**src/rtl/axi_wr_arbiter_if.sv**
```systemverilog
// Bus bundle for axi_wr_arbiter: two upstream AXI write masters plus one downstream slave port.
// The slave modport is the arbiter's view; the master modport is the surrounding environment's.
interface axi_wr_arbiter_if;
  logic [1:0]   m_awvalid;
  logic [1:0]   m_awready;
  logic [99:0]  m_awpay;
  logic [1:0]   m_wvalid;
  logic [1:0]   m_wlast;
  logic [1:0]   m_wready;
  logic [143:0] m_wpay;
  logic [1:0]   m_bvalid;
  logic [1:0]   m_bready;
  logic [1:0]   m_bresp;
  logic [8:0]   m_bid;
  logic         s_awvalid;
  logic         s_awready;
  logic [49:0]  s_awpay;
  logic         s_wvalid;
  logic         s_wlast;
  logic         s_wready;
  logic [71:0]  s_wpay;
  logic         s_bvalid;
  logic [1:0]   s_bresp;
  logic [8:0]   s_bid;
  logic         s_bready;

  modport slave (
    input  m_awvalid, m_awpay, m_wvalid, m_wlast, m_wpay, m_bready,
           s_awready, s_wready, s_bvalid, s_bresp, s_bid,
    output m_awready, m_wready, m_bvalid, m_bresp, m_bid,
           s_awvalid, s_awpay, s_wvalid, s_wlast, s_wpay, s_bready
  );

  modport master (
    output m_awvalid, m_awpay, m_wvalid, m_wlast, m_wpay, m_bready,
           s_awready, s_wready, s_bvalid, s_bresp, s_bid,
    input  m_awready, m_wready, m_bvalid, m_bresp, m_bid,
           s_awvalid, s_awpay, s_wvalid, s_wlast, s_wpay, s_bready
  );
endinterface

```
**src/rtl/axi_wr_arbiter.sv**
```systemverilog
// Two-master AXI write arbiter with outstanding-write limit and B routing on awid[8].
// Define WARB_FIXED_PRIO_EN for fixed master-0 priority; default is round-robin.
module axi_wr_arbiter #(
  parameter int unsigned MAX_OUTST = 8
) (
  input  logic              aclk,
  input  logic              aresetn,
  axi_wr_arbiter_if.slave   bus
);

  typedef enum logic [1:0] {IDLE, ADDR, DATA} state_t;

  localparam logic [3:0] MaxOutst = 4'(MAX_OUTST);

  state_t      state_q, state_d;
  logic        grant_q, grant_d;
  logic [3:0]  outst_q, outst_d;
  logic        pick;

  logic [1:0]  m_awready, m_wready, m_bvalid;
  logic        s_awvalid, s_wvalid, s_wlast, s_bready;
  logic [49:0] s_awpay;
  logic [48:0] aw_sel;
  logic [71:0] s_wpay;
  logic        aw_hs, b_hs, aw_inc, b_dec, b_sel;

`ifdef WARB_FIXED_PRIO_EN
  assign pick = ~bus.m_awvalid[0];
`else
  logic prio_q;

  // Pointer only matters on a tie; it flips to the other master after every slave AW handshake.
  assign pick = (&bus.m_awvalid) ? prio_q : bus.m_awvalid[1];

  always_ff @(posedge aclk or negedge aresetn) begin
    if (!aresetn) begin
      prio_q <= 1'b0;
    end else if (aw_hs) begin
      prio_q <= ~grant_q;
    end
  end
`endif

  always_comb begin
    state_d   = state_q;
    grant_d   = grant_q;
    m_awready = '0;
    m_wready  = '0;
    s_awvalid = 1'b0;
    s_awpay   = '0;
    s_wvalid  = 1'b0;
    s_wlast   = 1'b0;
    s_wpay    = '0;
    aw_sel    = grant_q ? bus.m_awpay[98:50] : bus.m_awpay[48:0];
    case (state_q)
      IDLE: begin
        if ((|bus.m_awvalid) && (outst_q < MaxOutst)) begin
          grant_d = pick;
          state_d = ADDR;
        end
      end
      ADDR: begin
        s_awvalid = 1'b1;
        s_awpay   = {grant_q, aw_sel};
        if (bus.s_awready) begin
          m_awready[grant_q] = 1'b1;
          state_d            = DATA;
        end
      end
      DATA: begin
        s_wvalid          = bus.m_wvalid[grant_q];
        s_wlast           = bus.m_wlast[grant_q];
        s_wpay            = grant_q ? bus.m_wpay[143:72] : bus.m_wpay[71:0];
        m_wready[grant_q] = bus.s_wready;
        if (s_wvalid && bus.s_wready && s_wlast) begin
          state_d = IDLE;
        end
      end
      default: state_d = IDLE;
    endcase
  end

  assign b_sel    = bus.s_bid[8];
  assign m_bvalid = b_sel ? {bus.s_bvalid, 1'b0} : {1'b0, bus.s_bvalid};
  assign s_bready = bus.m_bready[b_sel];

  assign aw_hs  = s_awvalid & bus.s_awready;
  assign b_hs   = bus.s_bvalid & s_bready;
  assign aw_inc = aw_hs && (outst_q != 4'hF);
  assign b_dec  = b_hs && (outst_q != 4'h0);

  always_comb begin
    outst_d = outst_q;
    case ({aw_inc, b_dec})
      2'b10:   outst_d = outst_q + 4'd1;
      2'b01:   outst_d = outst_q - 4'd1;
      default: outst_d = outst_q;
    endcase
  end

  always_ff @(posedge aclk or negedge aresetn) begin
    if (!aresetn) begin
      state_q <= IDLE;
      grant_q <= 1'b0;
      outst_q <= '0;
    end else begin
      state_q <= state_d;
      grant_q <= grant_d;
      outst_q <= outst_d;
    end
  end

  assign bus.m_awready = m_awready;
  assign bus.m_wready  = m_wready;
  assign bus.m_bvalid  = m_bvalid;
  assign bus.m_bresp   = bus.s_bresp;
  assign bus.m_bid     = {1'b0, bus.s_bid[7:0]};
  assign bus.s_awvalid = s_awvalid;
  assign bus.s_awpay   = s_awpay;
  assign bus.s_wvalid  = s_wvalid;
  assign bus.s_wlast   = s_wlast;
  assign bus.s_wpay    = s_wpay;
  assign bus.s_bready  = s_bready;

endmodule

```
**src/flat_wrapper.sv**
```systemverilog
// flat-port wrapper written by rule: the top's interface ports become plain ports
module axi_wr_arbiter_flat 
#(
  parameter int unsigned MAX_OUTST = 8
)
  (aclk, aresetn, bus_m_awvalid, bus_m_awpay, bus_m_wvalid, bus_m_wlast, bus_m_wpay, bus_m_bready, bus_s_awready, bus_s_wready, bus_s_bvalid, bus_s_bresp, bus_s_bid, bus_m_awready, bus_m_wready, bus_m_bvalid, bus_m_bresp, bus_m_bid, bus_s_awvalid, bus_s_awpay, bus_s_wvalid, bus_s_wlast, bus_s_wpay, bus_s_bready);
  axi_wr_arbiter_if bus_i ();
  input  logic aclk;
  input  logic aresetn;
  input wire logic [$bits(bus_i.m_awvalid)-1:0] bus_m_awvalid;
  input wire logic [$bits(bus_i.m_awpay)-1:0] bus_m_awpay;
  input wire logic [$bits(bus_i.m_wvalid)-1:0] bus_m_wvalid;
  input wire logic [$bits(bus_i.m_wlast)-1:0] bus_m_wlast;
  input wire logic [$bits(bus_i.m_wpay)-1:0] bus_m_wpay;
  input wire logic [$bits(bus_i.m_bready)-1:0] bus_m_bready;
  input wire logic [$bits(bus_i.s_awready)-1:0] bus_s_awready;
  input wire logic [$bits(bus_i.s_wready)-1:0] bus_s_wready;
  input wire logic [$bits(bus_i.s_bvalid)-1:0] bus_s_bvalid;
  input wire logic [$bits(bus_i.s_bresp)-1:0] bus_s_bresp;
  input wire logic [$bits(bus_i.s_bid)-1:0] bus_s_bid;
  output wire logic [$bits(bus_i.m_awready)-1:0] bus_m_awready;
  output wire logic [$bits(bus_i.m_wready)-1:0] bus_m_wready;
  output wire logic [$bits(bus_i.m_bvalid)-1:0] bus_m_bvalid;
  output wire logic [$bits(bus_i.m_bresp)-1:0] bus_m_bresp;
  output wire logic [$bits(bus_i.m_bid)-1:0] bus_m_bid;
  output wire logic [$bits(bus_i.s_awvalid)-1:0] bus_s_awvalid;
  output wire logic [$bits(bus_i.s_awpay)-1:0] bus_s_awpay;
  output wire logic [$bits(bus_i.s_wvalid)-1:0] bus_s_wvalid;
  output wire logic [$bits(bus_i.s_wlast)-1:0] bus_s_wlast;
  output wire logic [$bits(bus_i.s_wpay)-1:0] bus_s_wpay;
  output wire logic [$bits(bus_i.s_bready)-1:0] bus_s_bready;
  assign bus_i.m_awvalid = bus_m_awvalid;
  assign bus_i.m_awpay = bus_m_awpay;
  assign bus_i.m_wvalid = bus_m_wvalid;
  assign bus_i.m_wlast = bus_m_wlast;
  assign bus_i.m_wpay = bus_m_wpay;
  assign bus_i.m_bready = bus_m_bready;
  assign bus_i.s_awready = bus_s_awready;
  assign bus_i.s_wready = bus_s_wready;
  assign bus_i.s_bvalid = bus_s_bvalid;
  assign bus_i.s_bresp = bus_s_bresp;
  assign bus_i.s_bid = bus_s_bid;
  assign bus_m_awready = bus_i.m_awready;
  assign bus_m_wready = bus_i.m_wready;
  assign bus_m_bvalid = bus_i.m_bvalid;
  assign bus_m_bresp = bus_i.m_bresp;
  assign bus_m_bid = bus_i.m_bid;
  assign bus_s_awvalid = bus_i.s_awvalid;
  assign bus_s_awpay = bus_i.s_awpay;
  assign bus_s_wvalid = bus_i.s_wvalid;
  assign bus_s_wlast = bus_i.s_wlast;
  assign bus_s_wpay = bus_i.s_wpay;
  assign bus_s_bready = bus_i.s_bready;
  axi_wr_arbiter #(.MAX_OUTST(MAX_OUTST)) u_core (.aclk(aclk), .aresetn(aresetn), .bus(bus_i));
endmodule
```
**config.mk**
```make
export PLATFORM = asap7
export DESIGN_NAME = axi_wr_arbiter_flat
export DESIGN_NICKNAME = d
export VERILOG_FILES = /design/src/rtl/axi_wr_arbiter_if.sv /design/src/rtl/axi_wr_arbiter.sv /design/src/flat_wrapper.sv
export SDC_FILE = /design/constraint.sdc
export NUM_CORES = 1
export LEC_CHECK = 0
export BUFFER_PORTS_ARGS = -buffer_cell BUFx4_ASAP7_75t_R
export CORE_AREA = 0.8 0.8 13.2 13.4
export CORNER = BC
export CTS_CLUSTER_DIAMETER = 30
export DETAILED_ROUTE_END_ITERATION = 12
export DIE_AREA = 0 0 14 14.2
export GPL_ROUTABILITY_DRIVEN = 0
export PLACE_DENSITY = 0.69
export SYNTH_ARGS = -nofsm -noshare
export SYNTH_HDL_FRONTEND = slang
export SYNTH_SLANG_ARGS = --single-unit
```
**constraint.sdc**
```tcl
# times in ps, capacitances in fF
create_clock -name aclk -period 270 [get_ports aclk]
set_input_delay 13.5 -clock aclk [delete_from_list [all_inputs] [get_ports aclk]]
set_output_delay 13.5 -clock aclk [all_outputs]
set_load 0.5 [all_outputs]
```
==> out/qor.txt, run 1 <==
Topmost layer with routed signal wires: M6
Lkg Pwr: 65.06 nW
H-tree levels: 1
CTS Sinks: 8
Post-synth ARST share: 100.0%
Max FO, Critical Path: 125
Vias in the first global route: 5,561
M3 Routed Length: 773 µm
Synth Flop Type: DFFASRHQNx1
Die Height: 14.20 µm
M2 wire length: 632 µm
First-pass DRT Iterations: 2
Final Hold Viols: 0
Cell count after synthesis: 477
Layout Skew: 0.7908 ps
Flop pwr share: 5.9%
Area delta synth->final: 91.63%
Yosys cell types: 29
Antenna-violating nets left: 0
Antenna cells: 0
RSZ-0062 raised after global routing: false
Rows: 46
Num CTS Buffers: 3
Routed length on M4: 270 µm
CTS root buf: BUFx4
Final wirelength: 1.903 mm
Final max-slew violation count: 0
Tot GR Track Use: 10.91%
PwrDens: 23,270 nW/µm²
Comb pwr share: 92.0%
DR vias/cell: 5.946
Maxcap violations: 0
Setup TNS: -2519 ps
Grt total ovfl: 0
Mean Syn Cell Area: 0.09246 µm²
Die width: 14 µm
Clock transition at the registers of the reported paths: 9 ps
Post-detail-place hpwl: 1.615 mm
Final setup violation count: 86
Arr. time, crit path: 307 ps
DRC: 0
Peak VDD IR: 5.280 mV
Pwr Total: 1.967 mW
Avg WL per Cell: 2.053 µm
Final WS setup: -50.39 ps
Worst-Margin Slew: 293.3 ps
IO buf count: 387
Clock network fraction of total power: 2.1%
CP Class: reg2out
Outcome: finished, violations left
Sw Ratio: 35.46%
Initial DRC Count: 91
Netlist Area Pre-Place: 44.11 µm²
Clock Latency Late Sink: 34 ps
Nets@finish: 1,106
Util after Layout: 55.03%
Via count: 5,512
CTS tree: built
Io pins: 411
Critical Path RT: 257 ps
Seq cells post-synth: 8
# fillers: 896
Tcrit/Tclk final: 118.7%
Rel. slew slack: 8.332%
CORE AREA: 153.6 µm²
Initial Utilization: 28.72%
Setup crit end kind: output port
First-pass GRT wire length: 2.789 mm
Die area: 198.8 µm²
Largest net degree at the start of global routing: 126
Register area share after synthesis: 6.876%
Share of layout cells above drive strength 1: 79.76%
Clock Path Buffers: 2
Hold Crit Class: in2reg
YS warnings: 1
Min Tclk post-route: 320.4 ps
Internal power: 1.269 mW
CP Launch Type: register
Fmax: 3121 MHz
Psw: 697.4 µW
WHS: 3.229 ps
Failing checks: setup timing
synth_stat cells (2+ instances only):
cell,count,area [µm²]
DFFASRHQNx1,8,3.033
BUFx2,50,3.645
XNOR2x1,2,0.3499
INVx1,6,0.2624
OA21x2,2,0.2041
NAND2x1,5,0.4374
AND2x4,2,0.2916
OAI21x1,2,0.2333
AND3x4,2,0.4082
AO21x1,123,10.76
AND2x2,252,22.04
AND3x1,5,0.4374
AO21x2,2,0.2041
metal layers:
| metal | global-route usage (%) | up-vias |
|---|---|---|
| M1 | - | 2227 |
| M2 | 21.89 | 2556 |
| M3 | 20.09 | 478 |
| M4 | 5.739 | 245 |
| M5 | 6.077 | 6 |
| M6 | 0.09894 | 0 |
| M7 | 0 | - |
cell usage in the layout, fill, tap and decap left out:
| master | synthesis | routed |
|---|---|---|
| BUFx4 | 0 | 390 |
| AND2x2 | 252 | 250 |
| AO21x1 | 123 | 123 |
| DFFASRHQNx1 | 8 | 8 |
| TIEHIx1 | 1 | 8 |
| INVx1 | 6 | 6 |
| AND3x1 | 5 | 5 |
| NAND2x1 | 5 | 5 |
| BUFx3 | 1 | 5 |
| AND2x4 | 2 | 4 |
| BUFx6f | 0 | 4 |
| BUFx2 | 50 | 3 |
| AND3x4 | 2 | 2 |
| AO21x2 | 2 | 2 |
| XNOR2x1 | 2 | 2 |
| OA21x2 | 2 | 2 |
| OAI21x1 | 2 | 2 |
| INVx3 | 1 | 1 |
| OR4x1 | 1 | 1 |
| NAND2x2 | 1 | 1 |
| AND4x1 | 1 | 1 |
| NOR3x1 | 1 | 1 |
| AOI21x1 | 1 | 1 |
| AO32x1 | 1 | 1 |
| AND5x1 | 1 | 1 |
| OR5x1 | 1 | 1 |
| XNOR2x2 | 1 | 1 |
| NOR2x1 | 1 | 1 |
| OA211x2 | 1 | 1 |
| FAx1 | 1 | 1 |
| TIELOx1 | 1 | 1 |
layout make-up:
type | instances | area, µm² | share of cell area (%)
Inverter | 7 | 0.3353 | 0.3968
Clock buffer | 3 | 0.3062 | 0.3623
Sequential cell | 8 | 3.033 | 3.588
Timing Repair Buffer | 399 | 40.74 | 48.20
Multi-Input combinational cell | 409 | 37.03 | 43.82
Tie cell | 9 | 0.3937 | 0.4658
Tap cell | 92 | 2.683 | 3.174
state kept, by name (all words and copies together) (netlist names):
register        count
u_core.outst_q      4
u_core.state_q      2
u_core.grant_q      1
u_core.prio_q       1
final timing paths:
check | startpoint | endpoint | slack (ps) | cells past startpoint
setup / recovery | u_core.grant_q | bus_s_wlast | -50 | 5
hold / removal | bus_m_awvalid[0] | u_core.grant_q | 3 | 3
setup reg to reg | u_core.grant_q | u_core.state_q[1] | -5 | 5
hold reg to reg | u_core.prio_q | u_core.prio_q | 43 | 1
max in group asynchronous | aresetn | u_core.state_q[1] | 255 | 3
min in group asynchronous | aresetn | u_core.outst_q[0] | 4 | 3
critical path: stages, from the launching register on:
cell and delay, ps:
DFFASRHQNx1 50, BUFx6f 29, AND2x2 54, AO21x1 19, AND2x2 15, BUFx4 18
cell families after synthesis:
group / Yosys count / synth area share (%)
other: 2 / 0.1983
AOI/OAI and AO/OA: 132 / 26.64
and+or+nand+nor: 273 / 55.44
buffers and inverters: 58 / 9.223
adders and majority gates: 1 / 0.4628
DFF: 8 / 6.876
xor gates and xnor gates: 3 / 1.157
power groups by stage:
stage               sequential [mW]  clock (mW)  combinational [mW]
floorplan                     0.110           0                1.19
global placement              0.116           0                1.77
detailed placement            0.117           0                1.78
CTS                           0.116      0.0420                1.78
global route                  0.119      0.0444                1.86
finish                        0.116      0.0418                1.81
per-stage QoR:
step	cell area (µm²)	std cells	worst slack [ps]
after floorplan	44.41	484	68.72
after global placement	83.88	921	61.54
after detailed placement	83.88	921	59.75
after CTS	84.33	926	30.80
after global routing	84.52	927	21.55
final	84.52	927	-50.39
what timing repair did:
item / CTS / global route
setup endpoints to repair: 0 / 43
setup buffers: 0 / 0
hold buffers: 2 / 1
hold endpoints to repair: 8 / 1
resized for setup: 0 / 2
(Power assumes the default switching activity.)
==> inputs of run 2 (changes only) <==
--- a/config.mk
+++ b/config.mk
@@ -15,2 +15,3 @@
 export PLACE_DENSITY = 0.69
+export RECOVER_POWER = 100
 export SYNTH_ARGS = -nofsm -noshare
==> constraint.sdc (replaced) <==
# times in ps, capacitances in fF
create_clock -name aclk -period 270 [get_ports aclk]
set_input_delay 27 -clock aclk [delete_from_list [all_inputs] [get_ports aclk]]
set_output_delay 27 -clock aclk [all_outputs]
set_load 0.5 [all_outputs]
==> out/qor.txt, run 2 (synthesis gave the netlist of run 1 again) <==
Die area: 198.8 µm² (unchanged)
CTS tree: built (unchanged)
Io pins: 411 (unchanged)
FF-to-FF End: u_core.outst_q[1] (was u_core.state_q[1])
Largest regs: u_core.outst_q: 4 flops, u_core.state_q: 2 flops (unchanged)
CORE AREA: 153.6 µm² (unchanged)
Setup crit end kind: output port (unchanged)
# fillers: 863 (was 896)
Tot GR Track Use: 11.05% (was 10.91%)
Most frequent cells in the layout: BUFx4, AND2x2, AO21x1 (unchanged)
Rows: 46 (unchanged)
Num CTS Buffers: 3 (unchanged)
Crit path cell chain: BUFx2 -> INVx4 -> BUFx6f -> AO21x1 -> AND2x2 -> BUFx4 (was BUFx6f -> AND2x2 -> AO21x1 -> AND2x2 -> BUFx4)
Antenna-violating nets left: 0 (unchanged)
Rel. slew slack: 74.24% (was 8.332%)
Via count: 5,617 (was 5,512)
Final setup violation count: 0 (was 86)
Worst-Margin Slew: 82.43 ps (was 293.3 ps)
Final Hold Viols: 0 (unchanged)
DRC: 0 (unchanged)
Die width: 14 µm (unchanged)
H-tree levels: 1 (unchanged)
First-pass DRT Iterations: 3 (was 2)
CP max stage delay: 38 ps (was 54 ps)
IO buf count: 387 (unchanged)
DR vias/cell: 6.059 (was 5.946)
Slowest-stage cell, CP: DFFASRHQNx1 (was AND2x2)
Die Height: 14.20 µm (unchanged)
Min Tclk post-route: 254.1 ps (was 320.4 ps)
PwrDens: 23,080 nW/µm² (was 23,270 nW/µm²)
FF-to-FF setup slack: 45 ps (was -5 ps)
Peak VDD IR: 6.020 mV (was 5.280 mV)
Final max-slew violation count: 0 (unchanged)
Largest Register: u_core.outst_q (unchanged)
Critical Path RT: 243 ps (was 257 ps)
Initial DRC Count: 121 (was 91)
CTS Sinks: 8 (unchanged)
Maxcap violations: 0 (unchanged)
First-pass GRT wire length: 2.814 mm (was 2.789 mm)
Nets@finish: 1,106 (unchanged)
Post-detail-place hpwl: 1.608 mm (was 1.615 mm)
Initial Utilization: 28.72% (unchanged)
Max FO, Critical Path: 43 (was 125)
Hold Crit Class: in2async (was in2reg)
CP Class: reg2out (unchanged)
Antenna cells: 0 (unchanged)
Register area: 3.033 µm² (unchanged)
Setup TNS: 0 ps (was -2519 ps)
Arr. time, crit path: 227 ps (was 307 ps)
Avg WL per Cell: 2.061 µm (was 2.053 µm)
Outcome: finished clean (was finished, violations left)
Util after Layout: 55.29% (was 55.03%)
Share of layout cells above drive strength 1: 79.52% (was 79.76%)
Fmax: 3936 MHz (was 3121 MHz)
Multi-input gate area: 36.92 µm² (was 37.03 µm²)
Clock Latency Late Sink: 35 ps (was 34 ps)
RSZ-0062 raised after global routing: false (unchanged)
R2R cell count: 7 (was 5)
Clock Path Buffers: 2 (unchanged)
Clock transition at the registers of the reported paths: 10 ps (was 9 ps)
CP Launch Type: register (unchanged)
Layout Skew: 0.8386 ps (was 0.7908 ps)
Tcrit/Tclk final: 94.10% (was 118.7%)
Area delta synth->final: 92.53% (was 91.63%)
Final wirelength: 1.911 mm (was 1.903 mm)
Vias in the first global route: 5,664 (was 5,561)
Max reg flops: 4 (unchanged)
Most common cell after layout, fill and taps aside: BUFx4 (unchanged)
Largest net degree at the start of global routing: 126 (unchanged)
Lkg Pwr: 65.55 nW (was 65.06 nW)
Worst r2r src: u_core.state_q[0] (was u_core.grant_q)
Grt total ovfl: 0 (unchanged)
CTS root buf: BUFx4 (unchanged)
run 2: how the worst max path moves through the flow:
stage / startpoint / endpoint
detailed placement: u_core.state_q[0] / u_core.outst_q[1]
CTS: u_core.grant_q / bus_s_awpay[8]
floorplan: u_core.outst_q[0] / u_core.outst_q[1]
finish: u_core.grant_q / bus_s_awpay[8]
global placement: u_core.state_q[0] / u_core.outst_q[1]
global route: u_core.grant_q / bus_s_awpay[3]
run 2: critical path: cells and delay by family (launching register included):
kind,cells,cell delay (ps)
buffers and inverters,4,85
flip-flops,1,38
AO/OA/AOI/OAI,1,30
AND/OR/NAND/NOR,1,15
run 2: what timing repair did:
item / 4_1_cts / 5_1_grt
endpoints found under the setup margin: 0 / 42
setup buffers: 0 / 2
hold buffers: 1 / 0
gates resized for setup: 0 / 5
hold endpoints to repair: 8 / 0
run 2: area by class of cell:
| cell class | count | share of cell area (%) |
|---|---|---|
| repair buffers | 399 | 48.56 |
| multi-input cells | 409 | 43.48 |
| flip-flops and latches | 8 | 3.571 |
| well taps | 92 | 3.159 |
| tie cells | 9 | 0.4636 |
| inverters | 7 | 0.4121 |
| clock buffers | 3 | 0.3606 |
run 2: metal layers:
layer  wire [µm]  GRT usage [%]
M2           618          21.74
M4           286          5.920
M6             1        0.09894
M5           234          6.311
M3           769          20.51
M7             0              0
run 2: report_power, final:
| part | switching [mW] | total, mW | internal (mW) | leakage, nW |
|---|---|---|---|---|
| clock network | 0.0156 | 0.0421 | 0.0264 | 0.228 |
| registers | 0.0323 | 0.113 | 0.0810 | 0.946 |
| logic | 0.654 | 1.80 | 1.15 | 64.4 |
run 2: metrics by stage:
step,worst slack (ps),power [mW],cell area [µm²],instances,hold WS (ps)
after floorplan,68.72,1.299,44.41,484,10.10
after global placement,61.63,1.889,84.14,920,32.44
after detailed placement,58.50,1.903,84.14,920,33.36
after CTS,22.86,1.948,84.52,924,2.943
after global routing,7.985,2.044,84.91,927,2.317
final,15.92,1.959,84.91,927,2.470
==> inputs of run 3 (changes only) <==
CORE_AREA = 1 1 13.1 13.3   (was 0.8 0.8 13.2 13.4)
DIE_AREA = 0 0 14.1 14.3   (was 0 0 14 14.2)
PLACE_DENSITY = 0.72   (was 0.69)
==> out/qor.txt, run 3 (synthesis gave the netlist of run 1 again) <==
Most frequent cells in the layout: BUFx4, AND2x2, AO21x1 (unchanged)
Worst r2r src: u_core.grant_q (was u_core.state_q[0])
Outcome: finished, violations left (was finished clean)
Nets@finish: 1,103 (was 1,106)
CTS Sinks: 8 (unchanged)
Crit path cell chain: BUFx24 -> AND2x2 -> AO21x1 -> AND2x2 -> BUFx4 (was BUFx2 -> INVx4 -> BUFx6f -> AO21x1 -> AND2x2 -> BUFx4)
Final wirelength: 1.986 mm (was 1.911 mm)
Share of layout cells above drive strength 1: 79.57% (was 79.52%)
CP Class: reg2out (unchanged)
Final max-slew violation count: 0 (unchanged)
Area delta synth->final: 91.73% (was 92.53%)
Die width: 14.10 µm (was 14 µm)
Failing checks: setup timing
Pwr Total: 1.956 mW (was 1.959 mW)
Rel. slew slack: 54.99% (was 74.24%)
Final setup violation count: 27 (was 0)
Antenna-violating nets left: 0 (unchanged)
Final WS setup: -9.725 ps (was 15.92 ps)
Hold Crit Class: in2async (unchanged)
Via count: 5,625 (was 5,617)
Rows: 45 (was 46)
PwrDens: 23,130 nW/µm² (was 23,080 nW/µm²)
Initial DRC Count: 104 (was 121)
Fmax: 3575 MHz (was 3936 MHz)
Topmost layer with routed signal wires: M6 (unchanged)
Tcrit/Tclk final: 103.6% (was 94.10%)
WHS: 2.572 ps (was 2.470 ps)
Util after Layout: 57.80% (was 55.29%)
Worst-Margin Slew: 144.0 ps (was 82.43 ps)
Die area: 201.6 µm² (was 198.8 µm²)
DRC: 0 (unchanged)
Most frequent CP cell: AND2x2
Most common cell after layout, fill and taps aside: BUFx4 (unchanged)
Peak VDD IR: 4.897 mV (was 6.020 mV)
Clock transition at the registers of the reported paths: 10 ps (about the same)
Maxcap violations: 0 (unchanged)
CTS tree: built (unchanged)
Layout Skew: 0.6385 ps (was 0.8386 ps)
Arr. time, crit path: 253 ps (was 227 ps)
Largest Register: u_core.outst_q (unchanged)
Vias in the first global route: 5,607 (was 5,664)
M3 Routed Length: 796 µm (was 769 µm)
Io pins: 411 (unchanged)
CP Buf/Inv Count: 2 (was 4)
Largest net degree at the start of global routing: 126 (unchanged)
Largest regs: u_core.outst_q: 4 flops, u_core.state_q: 2 flops (unchanged)
Critical Path RT: 243 ps (about the same)
Antenna cells: 0 (unchanged)
Max FO, Critical Path: 125 (was 43)
CP Launch Type: register (unchanged)
H-tree levels: 1 (unchanged)
Critical path's top delay family: flip-flops (was buffers and inverters)
DR vias/cell: 6.101 (was 6.059)
Die Height: 14.30 µm (was 14.20 µm)
First-pass DRT Iterations: 4 (was 3)
Min Tclk post-route: 279.7 ps (was 254.1 ps)
CORE AREA: 146.3 µm² (was 153.6 µm²)
CP max stage delay: 54 ps (was 38 ps)
Avg WL per Cell: 2.154 µm (was 2.061 µm)
CTS root buf: BUFx4 (unchanged)
First-pass GRT wire length: 2.941 mm (was 2.814 mm)
Slowest-stage cell, CP: DFFASRHQNx1 (unchanged)
Max reg flops: 4 (unchanged)
Final Hold Viols: 0 (unchanged)
Tot GR Track Use: 11.41% (was 11.05%)
Post-detail-place hpwl: 1.707 mm (was 1.608 mm)
M2 wire length: 598 µm (was 618 µm)
Clock Path Buffers: 2 (unchanged)
FF-to-FF End: u_core.state_q[1] (was u_core.outst_q[1])
IO buf count: 387 (unchanged)
Routed length on M4: 349 µm (was 286 µm)
Setup crit end kind: output port (unchanged)
Lkg Pwr: 65.33 nW (was 65.55 nW)
Clock Latency Late Sink: 34 ps (was 35 ps)
Num CTS Buffers: 3 (unchanged)
R2R cell count: 5 (was 7)
Grt total ovfl: 0 (unchanged)
Initial Utilization: 30.14% (was 28.72%)
FF-to-FF setup slack: 49 ps (was 45 ps)
[run 3: changes by cell type in the layout (fill, tap and decap cells not counted), sizes merged]
cell	previous run	this run
BUF	402	399
[run 3: worst max path at each step]
stage	from	to	slack (ps)	depth (start not counted)
4_1_cts	u_core.grant_q	bus_s_wlast	27	5
3_3_place_gp	u_core.state_q[0]	u_core.outst_q[1]	61	7
2_1_floorplan	u_core.outst_q[0]	u_core.outst_q[1]	69	7
3_5_place_dp	u_core.outst_q[0]	u_core.outst_q[1]	58	7
5_1_grt	u_core.grant_q	bus_s_wpay[68]	-9	5
6_report	u_core.grant_q	bus_s_wpay[64]	-10	5
[run 3: worst reg2reg max path, stage delays in order (launching register included)]
cell	delay (ps)
DFFASRHQNx1	54
BUFx24	33
AND2x4	80
AO21x1	18
AND3x1	14
OAI21x1	9
[run 3: where the power goes]
part | switching, mW | total (mW) | internal (mW)
logic | 0.650 | 1.80 | 1.15
registers | 0.0371 | 0.118 | 0.0810
clock network | 0.0152 | 0.0416 | 0.0264
total | 0.702 | 1.96 | 1.25
[run 3: what timing repair did]
action,CTS,global route
endpoints found under the setup margin,0,21
hold buffers,1,0
setup buffers,0,0
resized for setup,0,4
endpoints found under the hold margin,8,0
[run 3: stage by stage]
| step | worst slack [ps] | setup TNS, ps | instances | area, µm² |
|---|---|---|---|---|
| after floorplan | 68.72 | 0 | 484 | 44.41 |
| after global placement | 60.56 | 0 | 918 | 84.14 |
| after detailed placement | 57.54 | 0 | 918 | 84.14 |
| after CTS | 26.66 | 0 | 922 | 84.52 |
| after global routing | -9.032 | -145.5 | 922 | 84.56 |
| final | -9.725 | -147.5 | 922 | 84.56 |
[run 3: cell type report]
class | count | area [µm²]
tap | 90 | 2.624
inverter | 7 | 0.3353
timing repair buffer | 396 | 40.90
clock buffer | 3 | 0.3062
multi-input combinational | 409 | 36.97
tie | 9 | 0.3937
fill | 852 | 61.75
sequential | 8 | 3.033
[run 3: layer usage]
metal,global-route usage (%),vias to the layer above
M2,21.24,2622
M7,0,-
M1,-,2221
M5,7.440,4
M6,0.1628,0
M4,7.648,260
M3,20.22,518
